This run uses the IHP SG13G2 PDK with a modified .lib file. The gates' delay, capacitance and power values were changed, so the results differ from those of the original IHP SG13G2. The other PDK files (.lef, .gds, wire RC) are unchanged.

==> src/rtl/pipelined_adder.sv <==
// pipelined_adder: WIDTH-bit add/sub with the carry chain cut into
// STAGES registered ripple segments, valid/ready flow control.

module full_adder (
  input  logic i_a,
  input  logic i_b,
  input  logic i_c,
  output logic o_s,
  output logic o_c
);

  assign o_s = i_a ^ i_b ^ i_c;
  assign o_c = (i_a & i_b) | (i_c & (i_a ^ i_b));

endmodule

module pipelined_adder #(
  parameter int WIDTH  = 32,
  parameter int STAGES = 4
) (
  input  logic             clk,
  input  logic             rst,
  input  logic [WIDTH-1:0] A,
  input  logic [WIDTH-1:0] B,
  input  logic             Cin,
  input  logic             Sub,
  input  logic             in_valid,
  output logic             in_ready,
  output logic [WIDTH-1:0] Sum,
  output logic             Cout,
  output logic             Ovf,
  output logic             out_valid,
  input  logic             out_ready
);

  localparam int SEG = WIDTH / STAGES;

  if (STAGES < 1 || STAGES > WIDTH || (WIDTH % STAGES) != 0) begin : g_bad
    $error("WIDTH must be a multiple of STAGES, 1 <= STAGES <= WIDTH");
  end

  logic             w_adv;
  logic [WIDTH-1:0] w_beff;
  logic             w_c0;

  // r_a/r_b carry the not-yet-added upper slices forward (skew),
  // r_s collects finished lower sum slices (deskew).
  logic [WIDTH-1:0] r_a [STAGES];
  logic [WIDTH-1:0] r_b [STAGES];
  logic [WIDTH-1:0] r_s [STAGES];
  logic             r_c [STAGES];
  logic             r_v [STAGES];
  logic             r_ovf;

  // The whole pipe moves as one: it advances unless the
  // output slot is occupied and not being taken.
  assign w_adv    = out_ready | ~out_valid;
  assign in_ready = w_adv;

  // Subtraction is A + ~B + 1; Cin is irrelevant then.
  assign w_beff = Sub ? ~B : B;
  assign w_c0   = Sub | Cin;

  for (genvar k = 0; k < STAGES; k++) begin : g_stg
    logic [WIDTH-1:0] w_a;
    logic [WIDTH-1:0] w_b;
    logic [WIDTH-1:0] w_s;
    logic [WIDTH-1:0] w_snext;
    logic             w_ci;
    logic             w_vi;
    logic [SEG:0]     w_c;
    logic [SEG-1:0]   w_sum;

    if (k == 0) begin : g_in
      assign w_a  = A;
      assign w_b  = w_beff;
      assign w_s  = '0;
      assign w_ci = w_c0;
      assign w_vi = in_valid;
    end else begin : g_mid
      assign w_a  = r_a[k-1];
      assign w_b  = r_b[k-1];
      assign w_s  = r_s[k-1];
      assign w_ci = r_c[k-1];
      assign w_vi = r_v[k-1];
    end

    assign w_c[0] = w_ci;

    for (genvar j = 0; j < SEG; j++) begin : g_fa
      full_adder u_fa (
        .i_a (w_a[k*SEG+j]),
        .i_b (w_b[k*SEG+j]),
        .i_c (w_c[j]),
        .o_s (w_sum[j]),
        .o_c (w_c[j+1])
      );
    end

    // Merge this stage's slice into the partial sum word.
    always_comb begin
      w_snext = w_s;
      w_snext[k*SEG +: SEG] = w_sum;
    end

    // Stage register: captures operands, partial sum, carry, valid.
    always_ff @(posedge clk) begin
      if (rst) begin
        r_a[k] <= '0;
        r_b[k] <= '0;
        r_s[k] <= '0;
        r_c[k] <= 1'b0;
        r_v[k] <= 1'b0;
      end else if (w_adv) begin
        r_a[k] <= w_a;
        r_b[k] <= w_b;
        r_s[k] <= w_snext;
        r_c[k] <= w_c[SEG];
        r_v[k] <= w_vi;
      end
    end

    if (k == STAGES - 1) begin : g_last
      // Signed overflow: carry into MSB differs from carry out.
      always_ff @(posedge clk) begin
        if (rst) begin
          r_ovf <= 1'b0;
        end else if (w_adv) begin
          r_ovf <= w_c[SEG-1] ^ w_c[SEG];
        end
      end
    end
  end

  assign Sum       = r_s[STAGES-1];
  assign Cout      = r_c[STAGES-1];
  assign Ovf       = r_ovf;
  assign out_valid = r_v[STAGES-1];

endmodule

==> config.mk <==
export PLATFORM = ihp-sg13g2
export DESIGN_NAME = pipelined_adder
export DESIGN_NICKNAME = d
export VERILOG_FILES = /design/src/rtl/pipelined_adder.sv
export SDC_FILE = /design/constraint.sdc
export NUM_CORES = 1
export LEC_CHECK = 0
export BUFFER_PORTS_ARGS = -buffer_cell sg13g2_buf_4
export CORE_MARGIN = 20
export CORE_UTILIZATION = 50
export CTS_BUF_LIST = sg13g2_buf_4 sg13g2_buf_8
export DETAILED_ROUTE_END_ITERATION = 10
export GPL_TIMING_DRIVEN = 0
export HOLD_SLACK_MARGIN = 0.1
export LIB_FILES = /design/modified/sg13g2_stdcell_typ_1p20V_25C.lib
export PLACE_DENSITY = 0.69
export RECOVER_POWER = 50
export SLEW_MARGIN = 20
export SYNTH_ARGS = -nofsm -noshare
export SYNTH_HDL_FRONTEND = slang
export SYNTH_SLANG_ARGS = --single-unit
==> constraint.sdc <==
create_clock -name clk -period 1.65 [get_ports clk]
set_clock_uncertainty 0.1 [all_clocks]
set_input_delay 0.33 -clock clk [delete_from_list [all_inputs] [get_ports clk]]
set_output_delay 0.33 -clock clk [all_outputs]
set_load 0.03 [all_outputs]
==> ihp-sg13g2_excerpts/config.mk <==
# From ihp-sg13g2/config.mk (excerpt)
# The design's config.mk overrides what is set with ?=.
export DONT_USE_CELLS += \
sg13g2_lgcp_1 \
sg13g2_sighold \
sg13g2_slgcp_1 \
sg13g2_dfrbp_2
export IO_PLACER_V ?= Metal2
export IO_PLACER_H ?= Metal3
export CORE_MARGIN ?= 17.5
export PLACE_DENSITY ?= 0.65
export MIN_ROUTING_LAYER    ?= Metal2
export MAX_ROUTING_LAYER    ?= Metal5
==> ihp-sg13g2_excerpts/tech.lef <==
# From ihp-sg13g2/lef/sg13g2_tech.lef (excerpt)
LAYER Metal2
  TYPE ROUTING ;
  DIRECTION VERTICAL ;
  PITCH 0.48 ;
  WIDTH 0.20 ;
END Metal2
LAYER Metal3
  TYPE ROUTING ;
  DIRECTION HORIZONTAL ;
  PITCH 0.42 ;
  WIDTH 0.20 ;
END Metal3
LAYER Metal4
  TYPE ROUTING ;
  DIRECTION VERTICAL ;
  PITCH 0.48 ;
  WIDTH 0.20 ;
END Metal4
LAYER Metal5
  TYPE ROUTING ;
  DIRECTION HORIZONTAL ;
  PITCH 0.42 ;
  WIDTH 0.20 ;
END Metal5
# From ihp-sg13g2/lef/sg13g2_stdcell.lef (excerpt)
SITE CoreSite
  CLASS CORE ;
  SIZE 0.48 BY 3.78 ;
END CoreSite
==> ihp-sg13g2_excerpts/setRC.tcl <==
# From ihp-sg13g2/setRC.tcl (excerpt)
# kohm/um and pF/um, for estimates until the routed wires are extracted.
set_layer_rc -layer Metal2 -resistance 2.53519E-03 -capacitance 1.69121E-04
set_layer_rc -layer Metal3 -resistance 1.54329E-03 -capacitance 1.82832E-04
set_layer_rc -layer Metal4 -resistance 6.31424E-04 -capacitance 1.66454E-04
set_layer_rc -layer Metal5 -resistance 6.84051E-04 -capacitance 8.57431E-05
set_wire_rc -signal -resistance 2.07259E-03 -capacitance 1.73072E-04
set_wire_rc -clock -resistance 2.48603E-03 -capacitance 1.44812E-04
==> ihp-sg13g2_excerpts/modified/cells.lib <==
/* Modified .lib (not the original IHP SG13G2 values) */
/* An excerpt, not the whole library; the values are the modified ones that the flow read. Cells:
   for some kinds of gate, the type with the most total area after synthesis (run 1). Some cells of
   the worst setup path after layout (run 1) are included. Some of that path's arcs have their delay
   table, with only the index points near the path's slews and loads. Further tables are examples,
   with their first few index points only. Everything else is left out. */
/* /design/modified/sg13g2_stdcell_typ_1p20V_25C.lib (modified) */
library (sg13g2_stdcell_typ_1p20V_25C) {
  delay_model : table_lookup;
  capacitive_load_unit (1,pf);
  leakage_power_unit : "1pW";
  time_unit : "1ns";
  voltage_unit : "1V";
  nom_voltage : 1.2;
  power_lut_template (POWER_7x7ds1) {
    variable_1 : input_transition_time;
    variable_2 : total_output_net_capacitance;
  }
  lu_table_template (TIMING_DELAY_7x7ds1) {
    variable_1 : input_net_transition;
    variable_2 : total_output_net_capacitance;
  }
  power_lut_template (passive_POWER_7x1ds1) {
    variable_1 : input_transition_time;
  }
  cell (sg13g2_a21oi_1) {
    area : 9.072;
    cell_leakage_power : 82.4234;
    pin (Y) {
      direction : "output";
      function : "!((A1*A2)+B1)";
      timing () {
        related_pin : "A1";
        timing_sense : negative_unate;
        timing_type : combinational;
        cell_rise (TIMING_DELAY_7x7ds1) {
          index_1 ("0.0186, 0.0966, 0.174");
          index_2 ("0.001, 0.0234");
          values ( \
            "0.0375282, 0.142962", \
            "0.0581182, 0.16893", \
            "0.0693893, 0.190762" \
          );
        }
      }
      internal_power () {
        related_pin : "B1";
        rise_power (POWER_7x7ds1) {
          index_1 ("0.0186, 0.0966");
          index_2 ("0.001, 0.0234, 0.039");
          values ( \
            "0.00264574, 0.00317362, 0.00312492", \
            "0.00257561, 0.00288001, 0.00293668" \
          );
        }
      }
    }
    pin (A1) {
      direction : "input";
      capacitance : 0.00304406;
      rise_capacitance : 0.00301578;
      fall_capacitance : 0.00307234;
    }
    pin (A2) {
      direction : "input";
      capacitance : 0.00307998;
      rise_capacitance : 0.00312678;
      fall_capacitance : 0.00303319;
    }
    pin (B1) {
      direction : "input";
      capacitance : 0.00290707;
      rise_capacitance : 0.00297829;
      fall_capacitance : 0.00283587;
    }
  }
  cell (sg13g2_and3_1) {
    area : 12.7008;
    cell_leakage_power : 200.927;
    pin (X) {
      direction : "output";
      function : "(A*B*C)";
      timing () {
        related_pin : "A";
        timing_sense : positive_unate;
        timing_type : combinational;
        cell_rise (TIMING_DELAY_7x7ds1) {
          index_1 ("0.0186, 0.0966");
          index_2 ("0.001, 0.0234, 0.039");
          values ( \
            "0.0737183, 0.135717, 0.171766", \
            "0.099794, 0.162211, 0.198497" \
          );
        }
      }
    }
    pin (A) {
      direction : "input";
      capacitance : 0.00332179;
      rise_capacitance : 0.00331247;
      fall_capacitance : 0.00333111;
    }
    pin (B) {
      direction : "input";
      capacitance : 0.00329388;
      rise_capacitance : 0.00334905;
      fall_capacitance : 0.0032387;
    }
    pin (C) {
      direction : "input";
      capacitance : 0.00330445;
      rise_capacitance : 0.00337536;
      fall_capacitance : 0.00323354;
    }
  }
  cell (sg13g2_buf_1) {
    area : 7.2576;
    cell_leakage_power : 84.9441;
    pin (X) {
      direction : "output";
      function : "A";
    }
    pin (A) {
      direction : "input";
      capacitance : 0.00228602;
      rise_capacitance : 0.00231566;
      fall_capacitance : 0.00225639;
    }
  }
  cell (sg13g2_buf_2) {
    area : 9.072;
    pin (X) {
      direction : "output";
      function : "A";
      timing () {
        related_pin : "A";
        timing_sense : positive_unate;
        timing_type : combinational;
        cell_fall (TIMING_DELAY_7x7ds1) {
          index_1 ("0.0186, 0.0966");
          index_2 ("0.001, 0.0468, 0.078");
          values ( \
            "0.039681, 0.0796692, 0.102509", \
            "0.0632637, 0.104097, 0.126992" \
          );
        }
      }
    }
    pin (A) {
      direction : "input";
      capacitance : 0.00264545;
      rise_capacitance : 0.00268963;
      fall_capacitance : 0.00260128;
    }
  }
  cell (sg13g2_dfrbpq_1) {
    area : 48.9888;
    cell_leakage_power : 372.677;
    pin (Q) {
      direction : "output";
      function : "IQ";
      timing () {
        related_pin : "CLK";
        timing_sense : non_unate;
        timing_type : rising_edge;
        cell_rise (TIMING_DELAY_7x7ds1) {
          index_1 ("0.0186, 0.0966");
          index_2 ("0.001, 0.0234");
          values ( \
            "0.153186, 0.217125", \
            "0.190005, 0.254508" \
          );
        }
      }
    }
    pin (CLK) {
      direction : "input";
      capacitance : 0.00276968;
      rise_capacitance : 0.00296935;
      fall_capacitance : 0.00253673;
      internal_power () {
        rise_power (passive_POWER_7x1ds1) {
          index_1 ("0.0186, 0.0966, 0.174");
          values ( \
            "0.0151341, 0.0146049, 0.0146411" \
          );
        }
      }
    }
    pin (D) {
      direction : "input";
      capacitance : 0.00141962;
      rise_capacitance : 0.00140953;
      fall_capacitance : 0.00142972;
    }
    pin (RESET_B) {
      direction : "input";
      capacitance : 0.00508666;
      rise_capacitance : 0.00509659;
      fall_capacitance : 0.00507838;
    }
    ff (IQ,IQN) {
      clear : "RESET_B'";
      clocked_on : "CLK";
      next_state : "D";
    }
  }
  cell (sg13g2_inv_1) {
    area : 5.4432;
    cell_leakage_power : 95.7649;
    pin (Y) {
      direction : "output";
      function : "!(A)";
    }
    pin (A) {
      direction : "input";
      capacitance : 0.00349829;
      rise_capacitance : 0.00356142;
      fall_capacitance : 0.00343517;
    }
  }
  cell (sg13g2_inv_2) {
    area : 7.2576;
    pin (Y) {
      direction : "output";
      function : "!(A)";
      timing () {
        related_pin : "A";
        timing_sense : negative_unate;
        timing_type : combinational;
        cell_fall (TIMING_DELAY_7x7ds1) {
          index_1 ("0.0186, 0.0966, 0.174");
          index_2 ("0.001, 0.0468");
          values ( \
            "0.0202443, 0.0838503", \
            "0.0400352, 0.137181", \
            "0.0502658, 0.176892" \
          );
        }
      }
    }
    pin (A) {
      direction : "input";
      capacitance : 0.00692335;
      rise_capacitance : 0.00704721;
      fall_capacitance : 0.00679949;
    }
  }
  cell (sg13g2_mux2_1) {
    area : 18.144;
    cell_leakage_power : 362.118;
    pin (X) {
      direction : "output";
      function : "(!S*A0)+(S*A1)";
      timing () {
        related_pin : "A0";
        timing_sense : positive_unate;
        timing_type : combinational;
        cell_rise (TIMING_DELAY_7x7ds1) {
          index_1 ("0.0186, 0.0966, 0.174");
          index_2 ("0.001, 0.0234, 0.039");
          values ( \
            "0.0948702, 0.179673, 0.232977", \
            "0.137516, 0.222718, 0.276138", \
            "0.166536, 0.252811, 0.306403" \
          );
        }
      }
    }
    pin (A0) {
      direction : "input";
      capacitance : 0.00330885;
      rise_capacitance : 0.00335938;
      fall_capacitance : 0.00325832;
    }
    pin (A1) {
      direction : "input";
      capacitance : 0.00343269;
      rise_capacitance : 0.00348301;
      fall_capacitance : 0.00338236;
    }
    pin (S) {
      direction : "input";
      capacitance : 0.00600987;
      rise_capacitance : 0.00606494;
      fall_capacitance : 0.0059548;
    }
  }
  cell (sg13g2_nand2_1) {
    area : 7.2576;
    cell_leakage_power : 73.9335;
    pin (Y) {
      direction : "output";
      function : "!(A*B)";
      timing () {
        related_pin : "A";
        timing_sense : negative_unate;
        timing_type : combinational;
        cell_rise (TIMING_DELAY_7x7ds1) {
          index_1 ("0.0186, 0.0966, 0.174");
          index_2 ("0.001, 0.0234");
          values ( \
            "0.0149939, 0.0573278", \
            "0.0288457, 0.0854786", \
            "0.0357583, 0.107783" \
          );
        }
      }
      internal_power () {
        related_pin : "B";
        rise_power (POWER_7x7ds1) {
          index_1 ("0.0186, 0.0966");
          index_2 ("0.001, 0.0234");
          values ( \
            "0.00157288, 0.00169185", \
            "0.00144987, 0.00158208" \
          );
        }
      }
    }
    pin (A) {
      direction : "input";
      capacitance : 0.00317452;
      rise_capacitance : 0.0032204;
      fall_capacitance : 0.00312864;
    }
    pin (B) {
      direction : "input";
      capacitance : 0.00327593;
      rise_capacitance : 0.00340563;
      fall_capacitance : 0.00314622;
    }
  }
  cell (sg13g2_nor2_1) {
    area : 7.2576;
    cell_leakage_power : 116.922;
    pin (Y) {
      direction : "output";
      function : "!(A+B)";
    }
    pin (A) {
      direction : "input";
      capacitance : 0.00322312;
      rise_capacitance : 0.00319291;
      fall_capacitance : 0.00325333;
    }
    pin (B) {
      direction : "input";
      capacitance : 0.0030942;
      rise_capacitance : 0.00317234;
      fall_capacitance : 0.00301606;
    }
  }
  cell (sg13g2_nor2b_1) {
    area : 9.072;
    pin (Y) {
      direction : "output";
      function : "!(A+!B_N)";
      timing () {
        related_pin : "B_N";
        timing_sense : positive_unate;
        timing_type : combinational;
        cell_rise (TIMING_DELAY_7x7ds1) {
          index_1 ("0.0186, 0.0966");
          index_2 ("0.001, 0.0234");
          values ( \
            "0.0503234, 0.142239", \
            "0.0738003, 0.165889" \
          );
        }
      }
    }
    pin (A) {
      direction : "input";
      capacitance : 0.00309889;
      rise_capacitance : 0.00317722;
      fall_capacitance : 0.00302055;
    }
    pin (B_N) {
      direction : "input";
      capacitance : 0.00240189;
      rise_capacitance : 0.0024339;
      fall_capacitance : 0.00236988;
    }
  }
  cell (sg13g2_o21ai_1) {
    area : 9.072;
    cell_leakage_power : 184.894;
    pin (Y) {
      direction : "output";
      function : "!((A1+A2)*B1)";
      timing () {
        related_pin : "A1";
        timing_sense : negative_unate;
        timing_type : combinational;
        cell_rise (TIMING_DELAY_7x7ds1) {
          index_1 ("0.0186, 0.0966");
          index_2 ("0.001, 0.0234");
          values ( \
            "0.0655047, 0.219154", \
            "0.0934413, 0.250911" \
          );
        }
      }
    }
    pin (A1) {
      direction : "input";
      capacitance : 0.00377614;
      rise_capacitance : 0.00387988;
      fall_capacitance : 0.00367239;
    }
    pin (A2) {
      direction : "input";
      capacitance : 0.00374147;
      rise_capacitance : 0.00395084;
      fall_capacitance : 0.0035321;
    }
    pin (B1) {
      direction : "input";
      capacitance : 0.00359479;
      rise_capacitance : 0.00369557;
      fall_capacitance : 0.003494;
    }
  }
  cell (sg13g2_or2_1) {
    area : 9.072;
    cell_leakage_power : 156.257;
    pin (X) {
      direction : "output";
      function : "(A+B)";
      timing () {
        related_pin : "A";
        timing_sense : positive_unate;
        timing_type : combinational;
        cell_rise (TIMING_DELAY_7x7ds1) {
          index_1 ("0.0186, 0.0966");
          index_2 ("0.001, 0.0234, 0.039");
          values ( \
            "0.0580577, 0.126011, 0.170747", \
            "0.0963363, 0.164829, 0.209619" \
          );
        }
      }
    }
    pin (A) {
      direction : "input";
      capacitance : 0.0025675;
      rise_capacitance : 0.00255767;
      fall_capacitance : 0.00257732;
    }
    pin (B) {
      direction : "input";
      capacitance : 0.002389;
      rise_capacitance : 0.00244292;
      fall_capacitance : 0.00233508;
    }
  }
  cell (sg13g2_tiehi) {
    area : 7.2576;
    cell_leakage_power : 73.7439;
    pin (L_HI) {
      direction : "output";
      function : "1";
    }
  }
  cell (sg13g2_xnor2_1) {
    area : 14.5152;
    cell_leakage_power : 157.761;
    pin (Y) {
      direction : "output";
      function : "!(A^B)";
      timing () {
        related_pin : "A";
        timing_sense : non_unate;
        timing_type : combinational;
        cell_rise (TIMING_DELAY_7x7ds1) {
          index_1 ("0.0186, 0.0966");
          index_2 ("0.001, 0.0234, 0.039");
          values ( \
            "0.0543961, 0.186415, 0.276347", \
            "0.0819378, 0.218583, 0.308879" \
          );
        }
      }
    }
    pin (A) {
      direction : "input";
      capacitance : 0.00680237;
      rise_capacitance : 0.00684253;
      fall_capacitance : 0.00676221;
    }
    pin (B) {
      direction : "input";
      capacitance : 0.00615686;
      rise_capacitance : 0.00618263;
      fall_capacitance : 0.00613108;
    }
  }
}
The following results are with the modified .lib, not the original.
* Use of the excerpt's cells after synthesis (run 1)
** Instances and area
- dfrbpq_1 :: count 185, total area 9062.9 um2
- nand2_1 :: count 298, total area 2162.8 um2
- a21oi_1 :: count 176, total area 1596.7 um2
- xnor2_1 :: count 49, total area 711.2 um2
- nor2_1 :: count 94, total area 682.2 um2
- buf_1 :: count 85, total area 616.9 um2
- o21ai_1 :: count 45, total area 408.2 um2
- mux2_1 :: count 6, total area 108.9 um2
- inv_1 :: count 17, total area 92.5 um2
- buf_2 :: count 8, total area 72.6 um2
- nor2b_1 :: count 8, total area 72.6 um2
- or2_1 :: count 7, total area 63.5 um2
- and3_1 :: count 4, total area 50.8 um2
- inv_2 :: count 1, total area 7.3 um2
- tiehi :: count 1, total area 7.3 um2
- other types (16) :: count 145, total area 1725.3 um2
- total :: count 1129, total area 17441.6 um2

* Worst setup path after layout (run 1), arc by arc
Extracted parasitics: loads include the wires, and delays are computed at the effective capacitance, not at the whole load.
** Launch
- Path kind :: register -> output
- Clock arrival at the launching flip-flop :: 0.1837 ns
** Arcs
- dfrbpq_1 :: arc CLK to Q, edge in and out rise to rise, input wire delay 0.0000 ns, slew at the input 0.0168 ns, load capacitance 0.0079 pF, cell delay 0.1719 ns, output arrival 0.3556 ns
- nor2b_1 :: arc B_N to Y, edge in and out rise to rise, input wire delay 0.0001 ns, slew at the input 0.0412 ns, load capacitance 0.0132 pF, cell delay 0.1073 ns, output arrival 0.4630 ns
- buf_1 :: arc A to X, edge in and out rise to rise, input wire delay 0.0003 ns, slew at the input 0.0863 ns, load capacitance 0.0100 pF, cell delay 0.0683 ns, output arrival 0.5316 ns
- buf_2 :: arc A to X, edge in and out rise to rise, input wire delay 0.0001 ns, slew at the input 0.0330 ns, load capacitance 0.0432 pF, cell delay 0.0828 ns, output arrival 0.6144 ns
- inv_2 :: arc A to Y, edge in and out rise to fall, input wire delay 0.0002 ns, slew at the input 0.0628 ns, load capacitance 0.0437 pF, cell delay 0.1082 ns, output arrival 0.7228 ns
- buf_4 :: arc A to X, edge in and out fall to fall, input wire delay 0.0002 ns, slew at the input 0.0971 ns, load capacitance 0.0550 pF, cell delay 0.0891 ns, output arrival 0.8121 ns
- buf_2 :: arc A to X, edge in and out fall to fall, input wire delay 0.0006 ns, slew at the input 0.0370 ns, load capacitance 0.0345 pF, cell delay 0.0738 ns, output arrival 0.8865 ns
- buf_4 :: arc A to X, edge in and out fall to fall, input wire delay 0.0002 ns, slew at the input 0.0425 ns, load capacitance 0.0816 pF, cell delay 0.0820 ns, output arrival 0.9687 ns
- buf_2 :: arc A to X, edge in and out fall to fall, input wire delay 0.0006 ns, slew at the input 0.0509 ns, load capacitance 0.0322 pF, cell delay 0.0763 ns, output arrival 1.0456 ns
- buf_4 :: arc A to X, edge in and out fall to fall, input wire delay 0.0012 ns, slew at the input 0.0403 ns, load capacitance 0.0321 pF, cell delay 0.0612 ns, output arrival 1.1080 ns
** At the end point
- Arrival time :: 1.1084 ns
- Required time :: 1.2200 ns
- Slack :: 0.1116 ns

The following results are with the modified .lib, not the original.
==> results of run 1 <==
[routing by layer]
metal,global-route usage [%],up-vias,share of wire (%),routed length [um]
Metal5,0,-,0.011,4
Metal4,0,2,2.5,943
Metal3,16.2,149,46,17200
Metal2,24.2,3703,52,19500
Metal1,-,4454,-,-
[worst paths after layout]
kind                                 start                       to  slack [ps]  cells past startpoint
setup / recovery          r_v[3]$_DFFE_PP_                 in_ready         110                      9
hold / removal     r_s[3][8]$_SDFFCE_PN0P_  r_s[3][8]$_SDFFCE_PN0P_         150                      2
setup reg to reg  r_b[1][24]$_SDFFCE_PN0P_         r_c[3]$_DFFE_PP_         210                      8
hold reg to reg    r_s[3][8]$_SDFFCE_PN0P_  r_s[3][8]$_SDFFCE_PN0P_         150                      2
[flip-flops by register name, indices dropped and copies added (netlist names)]
| register | flops |
|---|---|
| r_s | 80 |
| r_a | 48 |
| r_b | 48 |
| r_c | 4 |
| r_v | 4 |
| Ovf | 1 |
[layout by cell type (no fill, tap or decap), types with 8 or more instances in the layout]
| cell type | n |
|---|---|
| xor2_1 | 39 |
| buf_4 | 60 |
| nand3_1 | 14 |
| a221oi_1 | 9 |
| a21oi_1 | 176 |
| xnor2_1 | 49 |
| tiehi | 185 |
| nand2b_1 | 8 |
| buf_8 | 52 |
| buf_2 | 9 |
| buf_1 | 183 |
| a21o_1 | 11 |
| inv_1 | 23 |
| nor2_1 | 94 |
| o21ai_1 | 45 |
| nor3_1 | 34 |
| dfrbpq_1 | 185 |
| nand2_1 | 298 |
| nor2b_1 | 8 |
[stage by stage]
stage               setup TNS (ps)  cell area (um^2)  hold WS (ps)  cells
floorplan                        0             18800           146   1313
global placement             -89.0             20100           155   1405
detailed placement           -6660             20600           155   1472
CTS                              0             21800           155   1528
global route                     0             21500           147   1527
finish                           0             21500           154   1527
[worst max-delay path, stage by stage (launching register included)]
cell and delay, ps:
dfrbpq_1 170, nor2b_1 110, buf_1 70, buf_2 80, inv_2 110, buf_4 90, buf_2 70, buf_4 80
buf_2 80, buf_4 60
[power groups by stage]
stage          clock network, W  logic, W  registers [W]
2_1_floorplan                 0  0.000571        0.00895
3_3_place_gp                  0  0.000820        0.00896
3_5_place_dp                  0  0.000860        0.00896
4_1_cts                 0.00293  0.000865        0.00892
5_1_grt                 0.00313  0.000955        0.00893
6_report                0.00291  0.000857        0.00891
[cells in the mapped netlist (all sizes together)]
| library cell | number |
|---|---|
| a21o | 11 |
| a21oi | 178 |
| a221oi | 9 |
| a22oi | 6 |
| and2 | 5 |
| and3 | 4 |
| and4 | 1 |
| buf | 97 |
| dfrbpq | 185 |
| inv | 18 |
| mux2 | 6 |
| nand2 | 298 |
| nand2b | 8 |
| nand3 | 14 |
| nand3b | 4 |
| nand4 | 5 |
| nor2 | 94 |
| nor2b | 8 |
| nor3 | 34 |
| nor4 | 1 |
| o21ai | 45 |
| or2 | 7 |
| or3 | 2 |
| tiehi | 1 |
| xnor2 | 49 |
| xor2 | 39 |
[layout make-up]
| class | instances | area [um^2] |
|---|---|---|
| fill | 1834 | 12200 |
| sequential | 185 | 9060 |
| multi-input combinational | 828 | 7500 |
| timing repair buffer | 159 | 1580 |
| tie | 185 | 1340 |
| clock buffer | 49 | 1160 |
| buffer | 96 | 767 |
| inverter | 18 | 102 |
| clock inverter | 7 | 38.1 |
[repair_timing]
action                                  CTS  global route
endpoints found under the setup margin    9             1
gates resized for setup                   7             1
hold endpoints to repair                  0             0
hold buffers                              0             0
gates cloned                              0             0
[cells by family after synthesis]
family / Yosys count
and+or+nand+nor: 485
xor gates and xnor gates: 88
muxes: 6
DFF: 185
buffers and inverters: 115
AOI/OAI and AO/OA: 249
other: 1
==> flow_summary.json, run 1 <==
{
  "status": "finished, violations left",
  "violations": "max-fanout violations",
  "io_pins": 106,
  "worstHoldPathType": "reg -> reg",
  "fin_crit_sh_pct": 93.2,
  "seqPwrFrac_pct": 70.3,
  "max-cap-violations": 0,
  "dpl.hpwl_um": 30700,
  "nWellTaps": 0,
  "final_max_slew_viol_count": 0,
  "dieWidth_um": 227,
  "area_delta_synth_final_pct": 23.6,
  "synth_compound_area_share_pct": 13.6,
  "power_density_nw_per_um2": 588,
  "cts-root-buf": "buf_8",
  "arrival_ps": 1110,
  "pwr-share-clk_pct": 22.9,
  "synth_area_leaders": "dfrbpq_1 (52%), nand2_1 (12%), a21oi_1 (9.2%)",
  "path_class": "reg -> out",
  "min_period_ps": 1540,
  "setup_slack_ps": 112,
  "ys_types": 31,
  "maxSlewHeadroom_pct": 89.3,
  "synth_area_per_cell_um2": 15.4,
  "synth_seq_cells": 185,
  "cts_tree": "built",
  "drive_gt1_share_pct": 8.19,
  "wl_per_cell_um": 24.7,
  "setup_violations": 0,
  "drt_first_iter_violations": 361,
  "antenna_left": 0,
  "initial_utilization_pct": 51.6,
  "drc": 0,
  "synthCells": 1129,
  "num_vias": 8308,
  "cp_max_fo": 8,
  "rsz0062_at_grt": "false",
  "core_um2": 33800,
  "grtUsageTotal_pct": 9.87,
  "yosys.area_share.simple_pct": 21.5,
  "antenna_found_initial": 0,
  "die_area_um2": 51400,
  "synth_area_um2": 17400,
  "grt_pass1_vias": 8547,
  "drv_fanout": 1,
  "peakVddDrop_uv": 9340,
  "ys_seq_area_share_pct": 52.0,
  "synth_comb_area_leader": "simple AND/OR/NAND/NOR gates",
  "max_slew.worst_pin.slew_ps": 268,
  "drtPass1Iterations": 4,
  "sw_frac_of_total_pct": 15.2,
  "synth_xor_area_share_pct": 7.32,
  "clock_latency_ps": 190,
  "power.internal_w": 0.0108,
  "grt_max_degree": 17,
  "totalPowerFinal_w": 0.0127,
  "clk_pin_slew_ps": 20,
  "routed_wl_um": 37700,
  "fmax_ghz": 0.650,
  "h-tree-depth": 5,
  "antennaDiodeCount": 0,
  "synth_top_cell_by_area": "dfrbpq_1",
  "synth_mux_area_share_pct": 0.624,
  "p_leak_nw": 981,
  "fp.dieH_um": 227,
  "yosysWarnings": 1,
  "synth_top_area_share_pct": 52.0,
  "p_sw_w": 0.00192,
  "grt_pass1_wl_um": 57700,
  "nets": 1592,
  "cts_buffers": 49,
  "postCtsSetupBuffers": 0,
  "required_ps": 1220,
  "utilization_pct": 63.8,
  "port_buffers": 92,
  "place_congestion": 0.545,
  "dp_slack_ps": -273,
  "hold_violations": 0,
  "num_rows": 48,
  "gr-total-overflow": 0,
  "critical_path.endpoint_type": "output pin",
  "p_comb_share_pct": 6.8,
  "avgViaCountPerCell": 5.44,
  "worstSetupStartpointType": "register",
  "cts_sinks": 185,
  "clockBufferDepth": 3
}
Power figures use the tool's default switching activity.
==> run 2, diff against run 1 <==
--- a/config.mk
+++ b/config.mk
@@ -9,6 +9,7 @@
 export CORE_MARGIN = 20
 export CORE_UTILIZATION = 50
 export CTS_BUF_LIST = sg13g2_buf_4 sg13g2_buf_8
+export CTS_CLUSTER_SIZE = 6
 export DETAILED_ROUTE_END_ITERATION = 10
 export GPL_TIMING_DRIVEN = 0
 export HOLD_SLACK_MARGIN = 0.1
==> constraint.sdc (replaced) <==
create_clock -name clk -period 1.75 [get_ports clk]
set_clock_uncertainty 0.1 [all_clocks]
set_input_delay 0.35 -clock clk [delete_from_list [all_inputs] [get_ports clk]]
set_output_delay 0.35 -clock clk [all_outputs]
set_load 0.03 [all_outputs]
The following results are with the modified .lib, not the original.
==> flow_summary.json, run 2 (synthesized netlist as in run 1, its figures left out) <==
{
  "status": "finished, violations left",
  "violations": "max-fanout violations",
  "worstHoldPathType": "reg -> reg",
  "max-cap-violations": 0,
  "largest_register": "r_s",
  "setup_violations": 0,
  "grt_pass1_wl_um": 57700,
  "hold_violations": 0,
  "h-tree-depth": 5,
  "fp.dieH_um": 227,
  "cts_buffers": 49,
  "largest_register_ffs": 80,
  "path_class": "in -> out",
  "seqPwrFrac_pct": 70.3,
  "clock_latency_ps": 190,
  "num_rows": 48,
  "gr-total-overflow": 0,
  "critical_path.endpoint_type": "output pin",
  "most-common-layout-cells": "nand2_1 (298), dfrbpq_1 (185), tiehi (185), buf_1 (185), a21oi_1 (177)",
  "clk_pin_slew_ps": 20,
  "place_congestion": 0.545,
  "core_um2": 33800,
  "io_pins": 106,
  "p_sw_w": 0.00181,
  "initial_utilization_pct": 51.6,
  "fin_hold_ws_ps": 154,
  "grtUsageTotal_pct": 9.87,
  "worstSetupStartpointType": "primary input",
  "antennaDiodeCount": 0,
  "clockBufferDepth": 3,
  "area_delta_synth_final_pct": 23.5,
  "num_vias": 8299,
  "drt_first_iter_violations": 373,
  "cts_hold_buf": 0,
  "rsz0062_at_grt": "false",
  "cpLargestDelayFamily": "buffers and inverters",
  "routed_wl_um": 37700,
  "p_comb_share_pct": 6.8,
  "instances_no_fill": 1528,
  "min_period_ps": 1670,
  "arrival_ps": 1220,
  "p_leak_nw": 981,
  "dp.cells": 1472,
  "required_ps": 1300,
  "cts_tree": "built",
  "power_density_nw_per_um2": 555,
  "dieWidth_um": 227,
  "grt_max_degree": 17,
  "path_cells": "buf_4 -> nor2b_1 -> buf_1 -> buf_2 -> inv_2 -> buf_1 -> buf_2 -> buf_2 -> buf_4 -> buf_1 -> buf_4",
  "maxSlewHeadroom_pct": 89.4,
  "largest_registers": "r_s: 80 flops, r_a: 48 flops, r_b: 48 flops",
  "drv_fanout": 1,
  "die_area_um2": 51400,
  "antenna_found_initial": 0,
  "drive_gt1_share_pct": 8.05,
  "final_common_cell": "nand2_1",
  "fin_crit_sh_pct": 95.3,
  "avgViaCountPerCell": 5.43,
  "power.internal_w": 0.0101,
  "wl_metal2_um": 19500,
  "peakVddDrop_uv": 8800,
  "drc": 0,
  "cp_max_fo": 8,
  "drtPass1Iterations": 4,
  "fmax_ghz": 0.600,
  "nets": 1593,
  "cts-root-buf": "buf_8",
  "critPathMaxStageDelay_ps": 100,
  "metal4WireLength_um": 948,
  "critPathSlowestCell": "buf_2",
  "dpl.hpwl_um": 30700,
  "pwr-share-clk_pct": 22.9,
  "port_buffers": 92,
  "worst-path-buf-inv": 10,
  "grt_pass1_vias": 8547,
  "cts_sinks": 185,
  "final_max_slew_viol_count": 0,
  "nWellTaps": 0,
  "wl_per_cell_um": 24.7,
  "wl_metal3_um": 17200,
  "antenna_left": 0,
  "max_slew.worst_pin.slew_ps": 266,
  "sw_frac_of_total_pct": 15.2
}
==> run 2: cell count changes in the layout (fill, tap and decap cells not counted) <==
cell,previous run,this run
a21oi_2,2,1
buf_4,60,59
buf_1,183,185
a21oi_1,176,177
==> run 2: area by class of cell <==
cell class,instances,area [um^2]
Multi-Input combinational cell,828,7490
Buffer,97,773
Clock inverter,7,38.1
Timing Repair Buffer,159,1580
Inverter,18,102
Clock buffer,49,1160
Fill cell,1836,12200
Tie cell,185,1340
Sequential cell,185,9060
==> run 2: tightest hold or removal path, cell delays in order (launching register included) <==
cell and delay, ps:
dfrbpq_1 160, nand2_1 20, a21oi_1 30
==> run 2: worst paths after layout <==
check,startpoint,end,depth (start not counted),slack (ps)
hold reg to reg,r_s[3][8]$_SDFFCE_PN0P_,r_s[3][8]$_SDFFCE_PN0P_,2,150
setup reg to reg,r_v[3]$_DFFE_PP_,r_b[0][20]$_SDFFCE_PN0P_,12,270
setup / recovery,out_ready,in_ready,11,80
hold / removal,r_s[3][8]$_SDFFCE_PN0P_,r_s[3][8]$_SDFFCE_PN0P_,2,150
==> run 2: stage by stage <==
stage / cell area, um^2 / utilization (%) / total power [W] / setup TNS (ps) / worst slack (ps)
floorplan: 18800 / - / 0.00897 / 0 / 364
global placement: 20100 / 59.5 / 0.00922 / -29.0 / -29.0
detailed placement: 20600 / 61.0 / 0.00926 / -2300 / -213
CTS: 21800 / 64.5 / 0.0120 / 0 / 7.70
global route: 21500 / 63.8 / 0.0123 / 0 / 6.42
finish: 21500 / 63.8 / 0.0120 / 0 / 82.9
==> run 2: layer usage <==
metal	share of wire (%)	vias up	global-route usage [%]
Metal1	-	4458	-
Metal2	52	3692	24.2
Metal3	46	144	16.2
Metal5	0.10	-	0
Metal4	2.5	5	0
==> run 2: power groups by stage <==
stage          combinational [W]  clock, W  sequential [W]
3_3_place_gp            0.000773         0         0.00845
4_1_cts                 0.000815   0.00277         0.00841
6_report                0.000807   0.00274         0.00840
5_1_grt                 0.000900   0.00295         0.00842
3_5_place_dp            0.000811         0         0.00845
2_1_floorplan           0.000538         0         0.00843
==> run 2: timing repair <==
action                                  4_1_cts  5_1_grt
endpoints found under the setup margin        1        1
resized for setup                             4        2
setup buffers                                 0        0
